[config.mk]
export PLATFORM = asap7
export DESIGN_NAME = transmission8_scan
export DESIGN_NICKNAME = d
export VERILOG_FILES = /design/src/rtl/transmission8_pkg.sv /design/src/rtl/dwell_timer.sv /design/src/rtl/transmission8_scan.sv
export SDC_FILE = /design/constraint.sdc
export NUM_CORES = 1
export LEC_CHECK = 0
export ABC_AREA = 1
export ABC_CLOCK_PERIOD_IN_PS = 230
export BUFFER_PORTS_ARGS = -buffer_cell BUFx3_ASAP7_75t_R
export CAP_MARGIN = 20
export CORE_UTILIZATION = 50
export CORNER = BC
export DETAILED_ROUTE_END_ITERATION = 10
export HOLD_SLACK_MARGIN = 5.0
export PLACE_DENSITY_LB_ADDON = 0.25
export SLEW_MARGIN = 20
export SYNTH_ARGS = -nofsm -noshare
export SYNTH_HDL_FRONTEND = slang
export SYNTH_SLANG_ARGS = --single-unit
[constraint.sdc]
# times in ps, capacitances in fF
create_clock -name clk -period 230 [get_ports clk]
set_input_delay 46 -clock clk [delete_from_list [all_inputs] [get_ports clk]]
set_output_delay 46 -clock clk [all_outputs]
set_load 1 [all_outputs]
[src/rtl/transmission8_pkg.sv]
`default_nettype none
// ---------------------------------------------------------------------------
// transmission8_pkg : shared state encoding and channel count
// Rev 1.0
// ---------------------------------------------------------------------------
package transmission8_pkg;
  localparam int CHANNELS = 8;
  localparam int CH_W     = $clog2(CHANNELS);

  typedef enum logic [1:0] {
    IDLE = 2'd0,
    SCAN = 2'd1,
    DONE = 2'd2
  } state_e;
endpackage
`default_nettype wire

[src/rtl/dwell_timer.sv]
`default_nettype none
// ---------------------------------------------------------------------------
// dwell_timer : 8-bit dwell counter, terminal count at DWELL-1
// Rev 1.0
// ---------------------------------------------------------------------------
module dwell_timer #(
  parameter int DWELL = 4
) (
  input  logic clk,
  input  logic rst_n,
  input  logic clr_i,
  input  logic en_i,
  output logic tc_o
);
  localparam logic [7:0] TC_VAL = 8'(DWELL - 1);

  logic [7:0] cnt_q;

  assign tc_o = (cnt_q == TC_VAL);

  always_ff @(posedge clk or negedge rst_n) begin
    if (!rst_n) begin
      cnt_q <= 8'h00;
    end else if (clr_i) begin
      cnt_q <= 8'h00;
    end else if (en_i) begin
      cnt_q <= tc_o ? 8'h00 : cnt_q + 8'h01;
    end
  end
endmodule
`default_nettype wire

[src/rtl/transmission8_scan.sv]
`default_nettype none
// ---------------------------------------------------------------------------
// transmission8_scan : walks an 8-way channel select across a captured frame
// Rev 1.0
// ---------------------------------------------------------------------------
module transmission8_scan
  import transmission8_pkg::*;
#(
  parameter int DWELL = 4
) (
  input  logic       clk,
  input  logic       rst_n,
  input  logic       iStart,
  input  logic [7:0] iData,
  input  logic       iHold,
  input  logic       iAbort,
  output logic [7:0] oData,
  output logic       oA,
  output logic       oB,
  output logic       oC,
  output logic       oBusy,
  output logic       oDone,
  output logic [7:0] oFrames
);
  localparam logic [CH_W-1:0] LAST_CH = CH_W'(CHANNELS - 1);

  state_e          state_q;
  logic [CH_W-1:0] chan_q;
  logic [7:0]      data_q;
  logic [7:0]      frames_q;
  logic            busy_q;
  logic            done_q;
  logic            dwell_tc;

  // Counter is held at zero outside SCAN so every scan starts on a fresh dwell.
  dwell_timer #(.DWELL(DWELL)) u_dwell (
    .clk   (clk),
    .rst_n (rst_n),
    .clr_i ((state_q != SCAN) || iAbort),
    .en_i  ((state_q == SCAN) && !iHold),
    .tc_o  (dwell_tc)
  );

  always_ff @(posedge clk or negedge rst_n) begin
    if (!rst_n) begin
      state_q  <= IDLE;
      chan_q   <= '0;
      data_q   <= 8'h00;
      frames_q <= 8'h00;
      busy_q   <= 1'b0;
      done_q   <= 1'b0;
    end else begin
      case (state_q)
        IDLE: begin
          if (iStart && !iAbort) begin
            data_q  <= iData;
            chan_q  <= '0;
            busy_q  <= 1'b1;
            state_q <= SCAN;
          end
        end
        SCAN: begin
          if (iAbort) begin
            chan_q  <= '0;
            busy_q  <= 1'b0;
            state_q <= IDLE;
          end else if (!iHold && dwell_tc) begin
            if (chan_q == LAST_CH) begin
              done_q  <= 1'b1;
              state_q <= DONE;
            end else begin
              chan_q <= chan_q + 1'b1;
            end
          end
        end
        DONE: begin
          // An abort landing on the DONE cycle discards the frame credit.
          if (!iAbort) begin
            frames_q <= frames_q + 8'h01;
          end
          done_q  <= 1'b0;
          busy_q  <= 1'b0;
          chan_q  <= '0;
          state_q <= IDLE;
        end
        default: begin
          done_q  <= 1'b0;
          busy_q  <= 1'b0;
          chan_q  <= '0;
          state_q <= IDLE;
        end
      endcase
    end
  end

  assign oData   = data_q;
  assign oA      = chan_q[2];
  assign oB      = chan_q[1];
  assign oC      = chan_q[0];
  assign oBusy   = busy_q;
  assign oDone   = done_q;
  assign oFrames = frames_q;
endmodule
`default_nettype wire

* Yosys cells after proc, flatten, opt, wreduce, memory -nomap -nowiden
Cells that the tools add are included.
** Storage, ports and cells
- Input port bits :: 13
- Flip-flop bits (word level) :: 31
- Logic and storage cells :: 59
- Output and inout port bits :: 21
** Cells by class
- Muxes and demuxes :: 20
- Reductions and logical operators :: 14
- Bitwise logic cells :: 2
- Equality and inequality tests :: 13
- $add $sub $neg :: 3
** Operators by type and width (count)
- two-way mux 8 bit :: 3
- adder 8 x 1 -> 8 bit (second input constant) :: 2
- two-way mux 3 bit :: 4
- equality test 8 x 2 -> 1 bit (second input constant) :: 1
- two-way mux 2 bit :: 4
- inequality test 2 x 1 -> 1 bit (second input constant) :: 3
- inequality test 2 bit (second input constant) :: 3
- inequality test 3 x 2 -> 1 bit (second input constant) :: 2
- case mux 3 bit (2 select lines) :: 1
- AND reduction 2 bit :: 3
- AND reduction 3 bit :: 2
- two-way mux 1 bit :: 5
- case mux 1 bit (2 select lines) :: 2
- case mux 2 bit (2 select lines) :: 1
- AND reduction 4 bit :: 1
- adder 3 x 1 -> 3 bit (second input constant) :: 1
- equality test 3 bit (second input constant) :: 1
- logical AND 1 bit :: 3
- inequality test 3 bit (second input constant) :: 1
- equality test 2 x 1 -> 1 bit (second input constant) :: 1
- equality test 2 bit (second input constant) :: 1
- logical NOT 1 bit :: 2
- logical NOT 2 bit :: 1
- inverter 1 bit :: 2
- 2 further kinds :: 2

* Logic depth before layout (Yosys ltp)
Gate-level depths: netlist (run 1).
- Depth after elaboration :: 5
- Depth in mapped cells :: 8

* By module
From an unflattened synthesis (run 1), not the netlist that was laid out.
** Unflattened totals
- Cell total of the unflattened synthesis :: 189
- Area total of the unflattened synthesis :: 26.769 µm²
** By module, submodules not included
- transmission8_scan :: area each 18.648 µm², instances 1, cells each 132
- dwell_timer :: area each 8.121 µm², instances 1, cells each 57

* Worst setup path after synthesis (run 1)
OpenSTA, ideal clock, no wires.
- Kind :: register -> register
- Start :: register state_q[1]
- End :: register busy_q (netlist: oBusy)
- Data arrival time :: 164.4 ps
- Slack :: 51.0 ps
- Data required time :: 215.4 ps
- Setup time :: 14.6 ps
- Stages on the path, launching flop included :: 8
- Period minus slack after synthesis :: 179.0 ps
- Path through :: DFFASRHQNx1 NAND2x2 AOI21x1 INVx3 NAND2x2 NOR2x2 BUFx12f AO21x2
** On the way
- Longest elaborated chain between the ends :: 3
- Elaborated cells on any way between the ends :: 6
** Ends and longest elaborated chain
- from (decl) :: RTL line transmission8_scan.sv:27 : state_e state_q;
- from (signal assigned) :: RTL line transmission8_scan.sv:46 : state_q <= IDLE;
- from (signal assigned) :: RTL line transmission8_scan.sv:59 : state_q <= SCAN;
- from (signal assigned) :: RTL line transmission8_scan.sv:66 : state_q <= IDLE;
- equality test 2 x 1 -> 1 bit or logical NOT 2 bit (tied branches) :: RTL line transmission8_scan.sv:53 : case (state_q)
- inequality test 2 bit (no line)
- AND reduction 2 bit (no line)
- to (signal assigned) :: RTL line transmission8_scan.sv:50 : busy_q <= 1'b0;
- to (signal assigned) :: RTL line transmission8_scan.sv:58 : busy_q <= 1'b1;
- to (signal assigned) :: RTL line transmission8_scan.sv:65 : busy_q <= 1'b0;
- to (decl) :: RTL line transmission8_scan.sv:31 : logic busy_q;
Several ways; a longest one is shown, not always the timed one.
A chain may end at the register's enable or synchronous reset.

* Worst setup path in the final report (run 1)
- Start :: register state_q[1]
- End :: register data_q[1] (netlist: oData[1])
** On the way
- Longest elaborated chain between the ends :: 2
** Ends and longest elaborated chain
- logical NOT 2 bit :: RTL line transmission8_scan.sv:53
- AND reduction 2 bit (no line)
- to (signal assigned) :: RTL line transmission8_scan.sv:56 : data_q <= iData;
- to (decl) :: RTL line transmission8_scan.sv:29 : logic [7:0] data_q;
Every way passes these cells.

==> impl_metrics.env, run 1 <==
export IMPL_grt_max_degree=32
export IMPL_slowest_stage="DFFASRHQNx1"
export IMPL_dp_hpwl_um=279
export IMPL_fp_dieW_um=9.02
export IMPL_rows=25
export IMPL_synth_seq_cells=31
export IMPL_cp_end_kind="register"
export IMPL_timing_hold_ws_ps=13.0
export IMPL_ios=34
export IMPL_dr_pass1_iters=2
export IMPL_p_per_area_nw_per_um2=21500
export IMPL_cts_tree="done"
export IMPL_worst_pin_slew_ps=73.1
export IMPL_dieArea_um2=81.4
export IMPL_syn_inst=164
export IMPL_htreeDepth=2
export IMPL_ys_types=25
export IMPL_netlist_area_um2=24.6
export IMPL_worst_path_buf_inv=1
export IMPL_yosys_top_cells_count="31 x DFFASRHQNx1, 28 x INVx1, 27 x NAND2x1, 11 x OAI21x1"
export IMPL_vias=1525
export IMPL_first_iter_violations=11
export IMPL_synth_area_leaders="DFFASRHQNx1 48%, NAND2x1 9.6%, OAI21x1 5.2%"
export IMPL_r2r_end="oData[1]$_DFFE_PN0P_"
export IMPL_fp_dieH_um=9.02
export IMPL_n_fill_cell=255
export IMPL_cap_violations=0
export IMPL_power_mw=0.661
export IMPL_skew_ps=2.77
export IMPL_reg2reg_slack_ps=25
export IMPL_synth_simple_area_share_pct=27.3
export IMPL_antenna_cells=0
export IMPL_startpoint="state_q[1]$_DFFE_PN0P_"
export IMPL_slew_headroom_pct=77.1
export IMPL_io_buffers=33
export IMPL_setup_viol=0
export IMPL_ys_seq_area_share_pct=47.7
export IMPL_fmax_mhz=4870
export IMPL_status="finished clean"
export IMPL_reg2regPathDepth=6
export IMPL_holdBufCountCts=0
export IMPL_final_max_slew_viol_count=0
export IMPL_synthXorXnorAreaFrac_pct=3.91
export IMPL_rsz0062_at_grt="no"
export IMPL_cp_required_ps=253
export IMPL_gp_congestion=0.531
export IMPL_design_area_um2=30.7
export IMPL_grt_pass1_wl_um=628
export IMPL_worst_path_stages=6
export IMPL_synth_flop_cell="DFFASRHQNx1"
export IMPL_grt_overflow=0
export IMPL_yosys_area_top_type_share_pct=47.7
export IMPL_cpLargestDelayFamily="simple AND/OR/NAND/NOR gates"
export IMPL_drt_total_wl_um=360
export IMPL_grt_pass1_vias=1514
export IMPL_ctsLongestPathBuffers=2
export IMPL_core_um2=47.0
export IMPL_final_nets=245
export IMPL_synth_most_common_cell="DFFASRHQNx1"
export IMPL_startpoint_type="register"
export IMPL_routedWlPerCell_um=1.27
export IMPL_drive_gt1_share_pct=28.8
export IMPL_postCtsSetupBuffers=0
export IMPL_initial_core_util_pct=52.4
export IMPL_critPathMaxStageDelay_ps=60
export IMPL_finalHoldViolations=0
export IMPL_synth_comb_area_leader="simple AND/OR/NAND/NOR gates"
export IMPL_path_cells="AND3x4 > INVx2 > NAND2x2 > NOR2x2 > NAND2x1 > OAI21x1"
export IMPL_hp_class="input port to asynchronous set/reset pin"
export IMPL_synth_fa_ha_area_share_pct=0
export IMPL_ir_drop_mv=4.59
export IMPL_leakagePower_nw=15.0
export IMPL_cp_data_arrival_time_ps=228
export IMPL_syn_to_final_growth_pct=24.6
export IMPL_grt_use_total_pct=6.13
export IMPL_fin_setup_tns_ps=0
export IMPL_clock_latency_ps=36
export IMPL_drcViolationCount=0
export IMPL_ant_nets=0
export IMPL_cts_root_buf="BUFx2"
export IMPL_ys_warn_count=1
export IMPL_period_needed_ps=205
export IMPL_ys_async_sr_fraction_pct=100
export IMPL_crit_end="oData[1]$_DFFE_PN0P_"
export IMPL_clk_pin_slew_worst_paths_ps=21
export IMPL_cts_made_buffers=5
export IMPL_synth_top_area_cell="DFFASRHQNx1"
export IMPL_placed_area_um2=29.9
export IMPL_path_class="register to register"
export IMPL_reg2reg_from="state_q[1]$_DFFE_PN0P_"
export IMPL_postSynthAreaPerCell_um2=0.150
export IMPL_period_share_pct=89.3
export IMPL_synth_compound_area_share_pct=13.2
export IMPL_via_per_inst=5.39
export IMPL_critPathMaxFanout=17
export IMPL_cts_resized_gates=0
export IMPL_cts_sinks=31
sequential cells by signal, summed over array words and instances, names as in the netlist:
name / cells
u_dwell.cnt_q: 8
oDone: 1
state_q: 2
oFrames: 8
chan_q: 3
oBusy: 1
oData: 8
where the power goes:
group | switching, mW | leakage, nW | internal, mW
clock network | 0.0671 | 0.565 | 0.0736
logic | 0.155 | 11.0 | 0.118
registers | 0.0344 | 3.40 | 0.212
total | 0.257 | 15.0 | 0.404
layout make-up:
cell class	count	area [µm²]	share of cell area (%)
flip-flops and latches	31	11.8	38.3
inverters	33	1.53	4.99
clock buffers	8	0.787	2.56
multi-input cells	97	10.9	35.6
repair buffers	33	2.89	9.40
well taps	50	1.46	4.75
tie cells	31	1.36	4.42
per-stage QoR:
step / worst slack [ps] / util (%) / std cells
after floorplan: 51.0 / - / 194
after global placement: 30.7 / 63.6 / 275
after detailed placement: 28.0 / 63.6 / 275
after CTS: 26.3 / 65.3 / 283
after global routing: 20.5 / 65.3 / 283
final: 24.5 / 65.3 / 283
cells in the final DEF (no fill, tap or decap), drive strengths merged:
cell,instances
AOI221,1
DFFASRHQN,31
OR2,1
BUF,41
NOR2,9
AOI211,1
AO21,5
XOR2,6
AOI21,8
TIEHI,31
INV,33
AND3,6
AND2,5
OA21,2
OAI21,11
NOR3,5
NAND3,6
NAND2,31
kinds of logic after synthesis:
kind of cell	after synthesis
and+or+nand+nor	63
buffers and inverters	35
DFF	31
AOI/OAI and AO/OA	28
xor gates and xnor gates	6
other	1
routing by layer:
metal  track usage (%)  share of wire [%]  vias up  wire length, µm
M7                   0                  0        -                0
M6                   0                  0        0                0
M4                2.76                9.7       20               35
M1                   -                  -      608                -
M3                11.6                 46       60              166
M2                13.3                 40      837              143
M5                2.51                4.2        0               15
worst min path at each step:
stage,to,slack (ps)
2_1_floorplan,chan_q[0]$_DFFE_PN0P_,29
3_3_place_gp,oData[2]$_DFFE_PN0P_,38
3_5_place_dp,oData[6]$_DFFE_PN0P_,38
4_1_cts,oData[3]$_DFFE_PN0P_,15
5_1_grt,oData[3]$_DFFE_PN0P_,11
6_report,oData[3]$_DFFE_PN0P_,13
No activity file was read; power rests on OpenSTA's default activity.
==> inputs of run 2 (changes only) <==
- ABC_AREA: 1 -> not set
==> run 2 against run 1 <==
- cell count is 8.5% lower
- critical path depth is 2 lower
- global-route usage is 0.28 points higher
- maximum frequency is 6.8% higher
- worst hold slack worse by 1.6 ps
- worst setup slack better by 13 ps
- sequential power is 28% lower
- total power is 39% lower
- design area is 9.3% lower
- core utilization is 0.50 points higher
==> impl_metrics.env, run 2 <==
export IMPL_internal_power_mw=0.282
export IMPL_slowest_stage="DFFASRHQNx1"
export IMPL_cts_resized_gates=0
export IMPL_grt_use_total_pct=6.41
export IMPL_cp_end_kind="register"
export IMPL_drt_total_wl_um=365
export IMPL_fmax_mhz=5200
export IMPL_status="finished clean"
export IMPL_grt_max_degree=32
export IMPL_ir_drop_mv=3.44
export IMPL_synth_seq_cells=31
export IMPL_yosys_area_top_type_share_pct=54.4
export IMPL_n_fill_cell=230
export IMPL_hp_class="input port to asynchronous set/reset pin"
export IMPL_period_share_pct=83.6
export IMPL_grt_overflow=0
export IMPL_netlist_area_um2=21.6
export IMPL_synth_top_area_cell="DFFASRHQNx1"
export IMPL_fin_cells=259
export IMPL_fin_setup_tns_ps=0
export IMPL_switching_share_pct=29.8
export IMPL_multi_input_area_um2=8.54
export IMPL_leakagePower_nw=13.2
export IMPL_core_um2=42.3
export IMPL_skew_ps=2.46
export IMPL_dp_hpwl_um=284
export IMPL_synth_area_leaders="DFFASRHQNx1 54%, AO21x1 5.3%, INVx1 4.9%"
export IMPL_placed_area_um2=27.1
export IMPL_worst_path_buf_inv=0
export IMPL_place_ws_ps=36.1
export IMPL_slew_headroom_pct=74.3
export IMPL_cp_required_ps=253
export IMPL_rows=24
export IMPL_finalHoldViolations=0
export IMPL_ys_types=26
export IMPL_ys_async_sr_fraction_pct=100
export IMPL_syn_inst=142
export IMPL_synth_flop_cell="DFFASRHQNx1"
export IMPL_drcViolationCount=0
export IMPL_postSynthAreaPerCell_um2=0.152
export IMPL_cts_sinks=31
export IMPL_fin_ws_ps=37.7
export IMPL_path_class="register to register"
export IMPL_placed_cells=251
export IMPL_drive_gt1_share_pct=28.4
export IMPL_clock_latency_ps=35
export IMPL_rsz0062_at_grt="no"
export IMPL_fp_dieW_um=8.57
export IMPL_cts_root_buf="BUFx2"
export IMPL_dr_pass1_iters=3
export IMPL_period_needed_ps=192
export IMPL_power_share_clock_pct=34.3
export IMPL_cp_data_arrival_time_ps=215
export IMPL_via_per_inst=5.61
export IMPL_ys_warn_count=1
export IMPL_dieArea_um2=73.5
export IMPL_p_comb_share_pct=21.7
export IMPL_startpoint_type="register"
export IMPL_vias=1454
export IMPL_final_nets=223
export IMPL_io_buffers=33
export IMPL_final_max_slew_viol_count=0
export IMPL_worst_pin_slew_ps=82.2
export IMPL_p_seq_share_pct=43.9
export IMPL_initial_core_util_pct=51.0
export IMPL_ys_seq_area_share_pct=54.4
export IMPL_first_iter_violations=13
export IMPL_path_cells="OR5x1 > OR4x1 > XOR2x2 > AND2x2"
export IMPL_cpLargestDelayFamily="simple AND/OR/NAND/NOR gates"
export IMPL_grt_pass1_vias=1432
export IMPL_p_per_area_nw_per_um2=14400
export IMPL_setup_viol=0
export IMPL_syn_to_final_growth_pct=28.9
export IMPL_clk_pin_slew_worst_paths_ps=21
export IMPL_cts_made_buffers=5
export IMPL_reg2reg_slack_ps=38
export IMPL_final_common_cell="BUFx3"
export IMPL_ios=34
export IMPL_htreeDepth=2
export IMPL_synth_most_common_cell="DFFASRHQNx1"
export IMPL_cts_tree="done"
export IMPL_cap_violations=0
export IMPL_yosys_top_cells_count="31 x DFFASRHQNx1, 24 x INVx1, 13 x AO21x1, 11 x AND3x1"
export IMPL_design_area_um2=27.9
export IMPL_switching_power_mw=0.120
export IMPL_seq_area_um2=11.8
export IMPL_final_cell_mix="34 x BUFx3, 31 x DFFASRHQNx1, 31 x TIEHIx1"
export IMPL_postCtsSetupBuffers=0
export IMPL_antenna_cells=0
export IMPL_holdBufCountCts=0
export IMPL_grt_pass1_wl_um=623
export IMPL_routedWlPerCell_um=1.41
export IMPL_ctsLongestPathBuffers=2
export IMPL_critPathMaxFanout=5
export IMPL_gp_congestion=0.517
export IMPL_critPathMaxStageDelay_ps=59
export IMPL_ant_nets=0
export IMPL_fp_dieH_um=8.57
run 2: logic make-up (layout without fill, tap and decap cells):
logic type | Yosys count | count (layout) | share of synthesized area (%)
AND/OR/NAND/NOR | 53 | 53 | 23.2
XOR/XNOR | 9 | 9 | 6.88
flip-flops | 31 | 31 | 54.4
AO/OA/AOI/OAI | 21 | 21 | 9.45
buffers and inverters | 27 | 66 | 5.87
other | 1 | 31 | 0.202
run 2: worst reg2reg max path, stage by stage (launching register included):
cell         delay [ps]
DFFASRHQNx1          59
OR5x1                46
OR4x1                34
XOR2x2               26
AND2x2               14
run 2: final cells by class:
class                      count  area share (%)
multi-input combinational     83            30.7
sequential                    31            42.2
inverter                      24            3.77
clock buffer                   8            2.83
tie                           31            4.87
timing repair buffer          34            10.7
tap                           48            5.02
run 2: per-layer routing:
metal | vias to the layer above | global-route usage [%] | wire length (µm)
M2 | 775 | 13.1 | 126
M3 | 86 | 13.1 | 187
M5 | 0 | 2.53 | 21
M7 | - | 0 | 0
M1 | 565 | - | -
M6 | 0 | 0 | 0
M4 | 28 | 2.52 | 29
run 2: path summary, 6_finish.rpt:
check                                             start                           end  depth (start not counted)
setup / recovery           u_dwell.cnt_q[0]$_DFFE_PN0P_  u_dwell.cnt_q[7]$_DFFE_PN0P_                          4
hold / removal                                    rst_n        oFrames[0]$_DFFE_PN0P_                          1
setup reg to reg           u_dwell.cnt_q[0]$_DFFE_PN0P_  u_dwell.cnt_q[7]$_DFFE_PN0P_                          4
hold reg to reg                  oFrames[7]$_DFFE_PN0P_        oFrames[7]$_DFFE_PN0P_                          2
max in group asynchronous                         rst_n             oDone$_DFFE_PN0P_                          1
min in group clk                               iData[3]          oData[3]$_DFFE_PN0P_                          2
run 2: stage by stage:
stage / power, mW / hold slack, ps / util [%]
CTS: 0.406 / 15.1 / 65.8
finish: 0.403 / 11.4 / 65.8
global route: 0.416 / 13.6 / 65.8
global placement: 0.267 / 42.1 / 63.9
floorplan: 0.230 / 29.1 / -
detailed placement: 0.269 / 42.7 / 63.9
run 2: power by group through the flow:
stage / Clock [mW] / Sequential [mW] / Combinational [mW]
2_1_floorplan: 0 / 0.179 / 0.0502
3_3_place_gp: 0 / 0.180 / 0.0866
3_5_place_dp: 0 / 0.181 / 0.0876
4_1_cts: 0.141 / 0.177 / 0.0882
5_1_grt: 0.146 / 0.178 / 0.0923
6_report: 0.138 / 0.177 / 0.0875
==> inputs of run 3 (changes only) <==
- ABC_CLOCK_PERIOD_IN_PS: 230 -> 185
- clock period: 230 -> 185 ps (I/O delays scaled with it)
==> run 3 against run 2 <==
- clock-buffer cell count is the same
- first-iteration DRC count rose by 110%
- worst hold slack got worse by 1.1 ps
- core utilization grew 1.3 points
- combinational power up 28%
- cell count increased by 2.7%
- critical path depth unchanged
- via count grew 3.4%
- sequential share of layout area decreased by 0.82 points
- non-clock buffer count rose by 7
- total power up 24%
- critical endpoint unchanged
==> impl_metrics.env, run 3 (synthesis results as in run 2) <==
export IMPL_postCtsSetupBuffers=0
export IMPL_rows=24
export IMPL_cp_end_kind="register"
export IMPL_crit_end="u_dwell.cnt_q[7]$_DFFE_PN0P_"
export IMPL_clk_pin_slew_worst_paths_ps=20
export IMPL_gp_congestion=0.529
export IMPL_reg2regPathDepth=4
export IMPL_routedWlPerCell_um=1.36
export IMPL_final_nets=230
export IMPL_timing_hold_ws_ps=10.3
export IMPL_slew_headroom_pct=77.1
export IMPL_final_max_slew_viol_count=0
export IMPL_ir_drop_mv=3.34
export IMPL_ant_nets=0
export IMPL_fp_dieH_um=8.57
export IMPL_startpoint="u_dwell.cnt_q[2]$_DFFE_PN0P_"
export IMPL_grt_use_total_pct=6.49
export IMPL_path_class="register to register"
export IMPL_final_common_cell="BUFx3"
export IMPL_wl_m3_um=187
export IMPL_fin_setup_tns_ps=0
export IMPL_fmax_mhz=5520
export IMPL_period_needed_ps=181
export IMPL_cts_sinks=31
export IMPL_startpoint_type="register"
export IMPL_syn_to_final_growth_pct=31.5
export IMPL_grt_overflow=0
export IMPL_setup_viol=0
export IMPL_m2Wirelength_um=123
export IMPL_ios=34
export IMPL_period_share_pct=97.9
export IMPL_drt_total_wl_um=361
export IMPL_antenna_cells=0
export IMPL_dp_hpwl_um=283
export IMPL_core_um2=42.3
export IMPL_drcViolationCount=0
export IMPL_p_per_area_nw_per_um2=17500
export IMPL_cp_data_arrival_time_ps=204
export IMPL_slowest_stage="DFFASRHQNx1"
export IMPL_via_per_inst=5.65
export IMPL_hp_class="input port to register"
export IMPL_cts_resized_gates=0
export IMPL_dr_pass1_iters=3
export IMPL_initial_core_util_pct=51.0
export IMPL_reg2reg_from="u_dwell.cnt_q[2]$_DFFE_PN0P_"
export IMPL_cp_required_ps=208
export IMPL_leakagePower_nw=14.1
export IMPL_worst_path_stages=4
export IMPL_seq_area_um2=11.8
export IMPL_htreeDepth=2
export IMPL_grt_pass1_wl_um=608
export IMPL_rsz0062_at_grt="no"
export IMPL_cts_made_buffers=5
export IMPL_ctsLongestPathBuffers=2
export IMPL_top_layer_used="M5"
export IMPL_fp_dieW_um=8.57
export IMPL_drive_gt1_share_pct=30.7
export IMPL_multi_input_area_um2=8.54
export IMPL_grt_pass1_vias=1411
export IMPL_critPathMaxFanout=5
export IMPL_cpLargestDelayFamily="simple AND/OR/NAND/NOR gates"
export IMPL_reg2reg_slack_ps=4
export IMPL_holdBufCountCts=0
export IMPL_power_mw=0.497
export IMPL_io_buffers=33
export IMPL_skew_ps=3.26
export IMPL_vias=1503
export IMPL_path_cells="OR5x1 > OR4x1 > XOR2x2 > AND2x2"
export IMPL_grt_max_degree=32
export IMPL_cap_violations=0
export IMPL_status="finished clean"
export IMPL_finalHoldViolations=0
export IMPL_clock_latency_ps=37
export IMPL_cts_root_buf="BUFx2"
export IMPL_n_fill_cell=233
export IMPL_first_iter_violations=27
export IMPL_route_m4_wl_um=27
export IMPL_worst_pin_slew_ps=73.1
export IMPL_r2r_end="u_dwell.cnt_q[7]$_DFFE_PN0P_"
export IMPL_critPathMaxStageDelay_ps=56
export IMPL_cts_tree="done"
export IMPL_worst_path_buf_inv=0
export IMPL_final_cell_mix="40 x BUFx3, 31 x DFFASRHQNx1, 31 x TIEHIx1"
export IMPL_dieArea_um2=73.5
-- run 3: changes by cell type in the layout (fill, tap and decap cells not counted) --
| cell | before | now |
|---|---|---|
| BUFx12 | 0 | 1 |
| BUFx3 | 34 | 40 |
| BUFx8 | 2 | 0 |
| BUFx2 | 6 | 8 |
-- run 3: per-layer routing --
metal,vias up,GRT usage (%)
M7,-,0
M6,0,0
M5,0,3.68
M4,32,2.74
M3,82,12.8
M2,810,12.7
M1,579,-
-- run 3: where the power goes --
group / switching, mW / internal, mW
registers: 0.0155 / 0.202
clock network: 0.0810 / 0.0862
logic: 0.0531 / 0.0593
-- run 3: worst min-delay path by stage --
stage | endpoint | slack, ps | cells past startpoint | from
2_1_floorplan | chan_q[0]$_DFFE_PN0P_ | 20 | 0 | rst_n
3_3_place_gp | chan_q[0]$_DFFE_PN0P_ | 42 | 1 | chan_q[0]$_DFFE_PN0P_
3_5_place_dp | chan_q[0]$_DFFE_PN0P_ | 42 | 1 | chan_q[0]$_DFFE_PN0P_
4_1_cts | oFrames[7]$_DFFE_PN0P_ | 5 | 1 | rst_n
5_1_grt | oData[2]$_DFFE_PN0P_ | 7 | 2 | iData[2]
6_report | oData[5]$_DFFE_PN0P_ | 10 | 2 | iData[5]
-- run 3: final cells by class --
| type | count | area share, % |
|---|---|---|
| Sequential cell | 31 | 41.4 |
| Multi-Input combinational cell | 83 | 30.1 |
| Timing Repair Buffer | 41 | 12.6 |
| Tap cell | 48 | 4.93 |
| Tie cell | 31 | 4.77 |
| Inverter | 24 | 3.69 |
| Clock buffer | 8 | 2.62 |
-- run 3: per-stage QoR --
step	area, µm²	utilization [%]	instances	setup WS, ps
3_5_place_dp	27.6	65.2	257	7.76
2_1_floorplan	22.9	-	172	4.71
6_report	28.4	67.1	266	3.84
4_1_cts	28.3	66.9	265	3.98
5_1_grt	28.4	67.1	266	1.78
3_3_place_gp	27.6	65.2	257	11.5
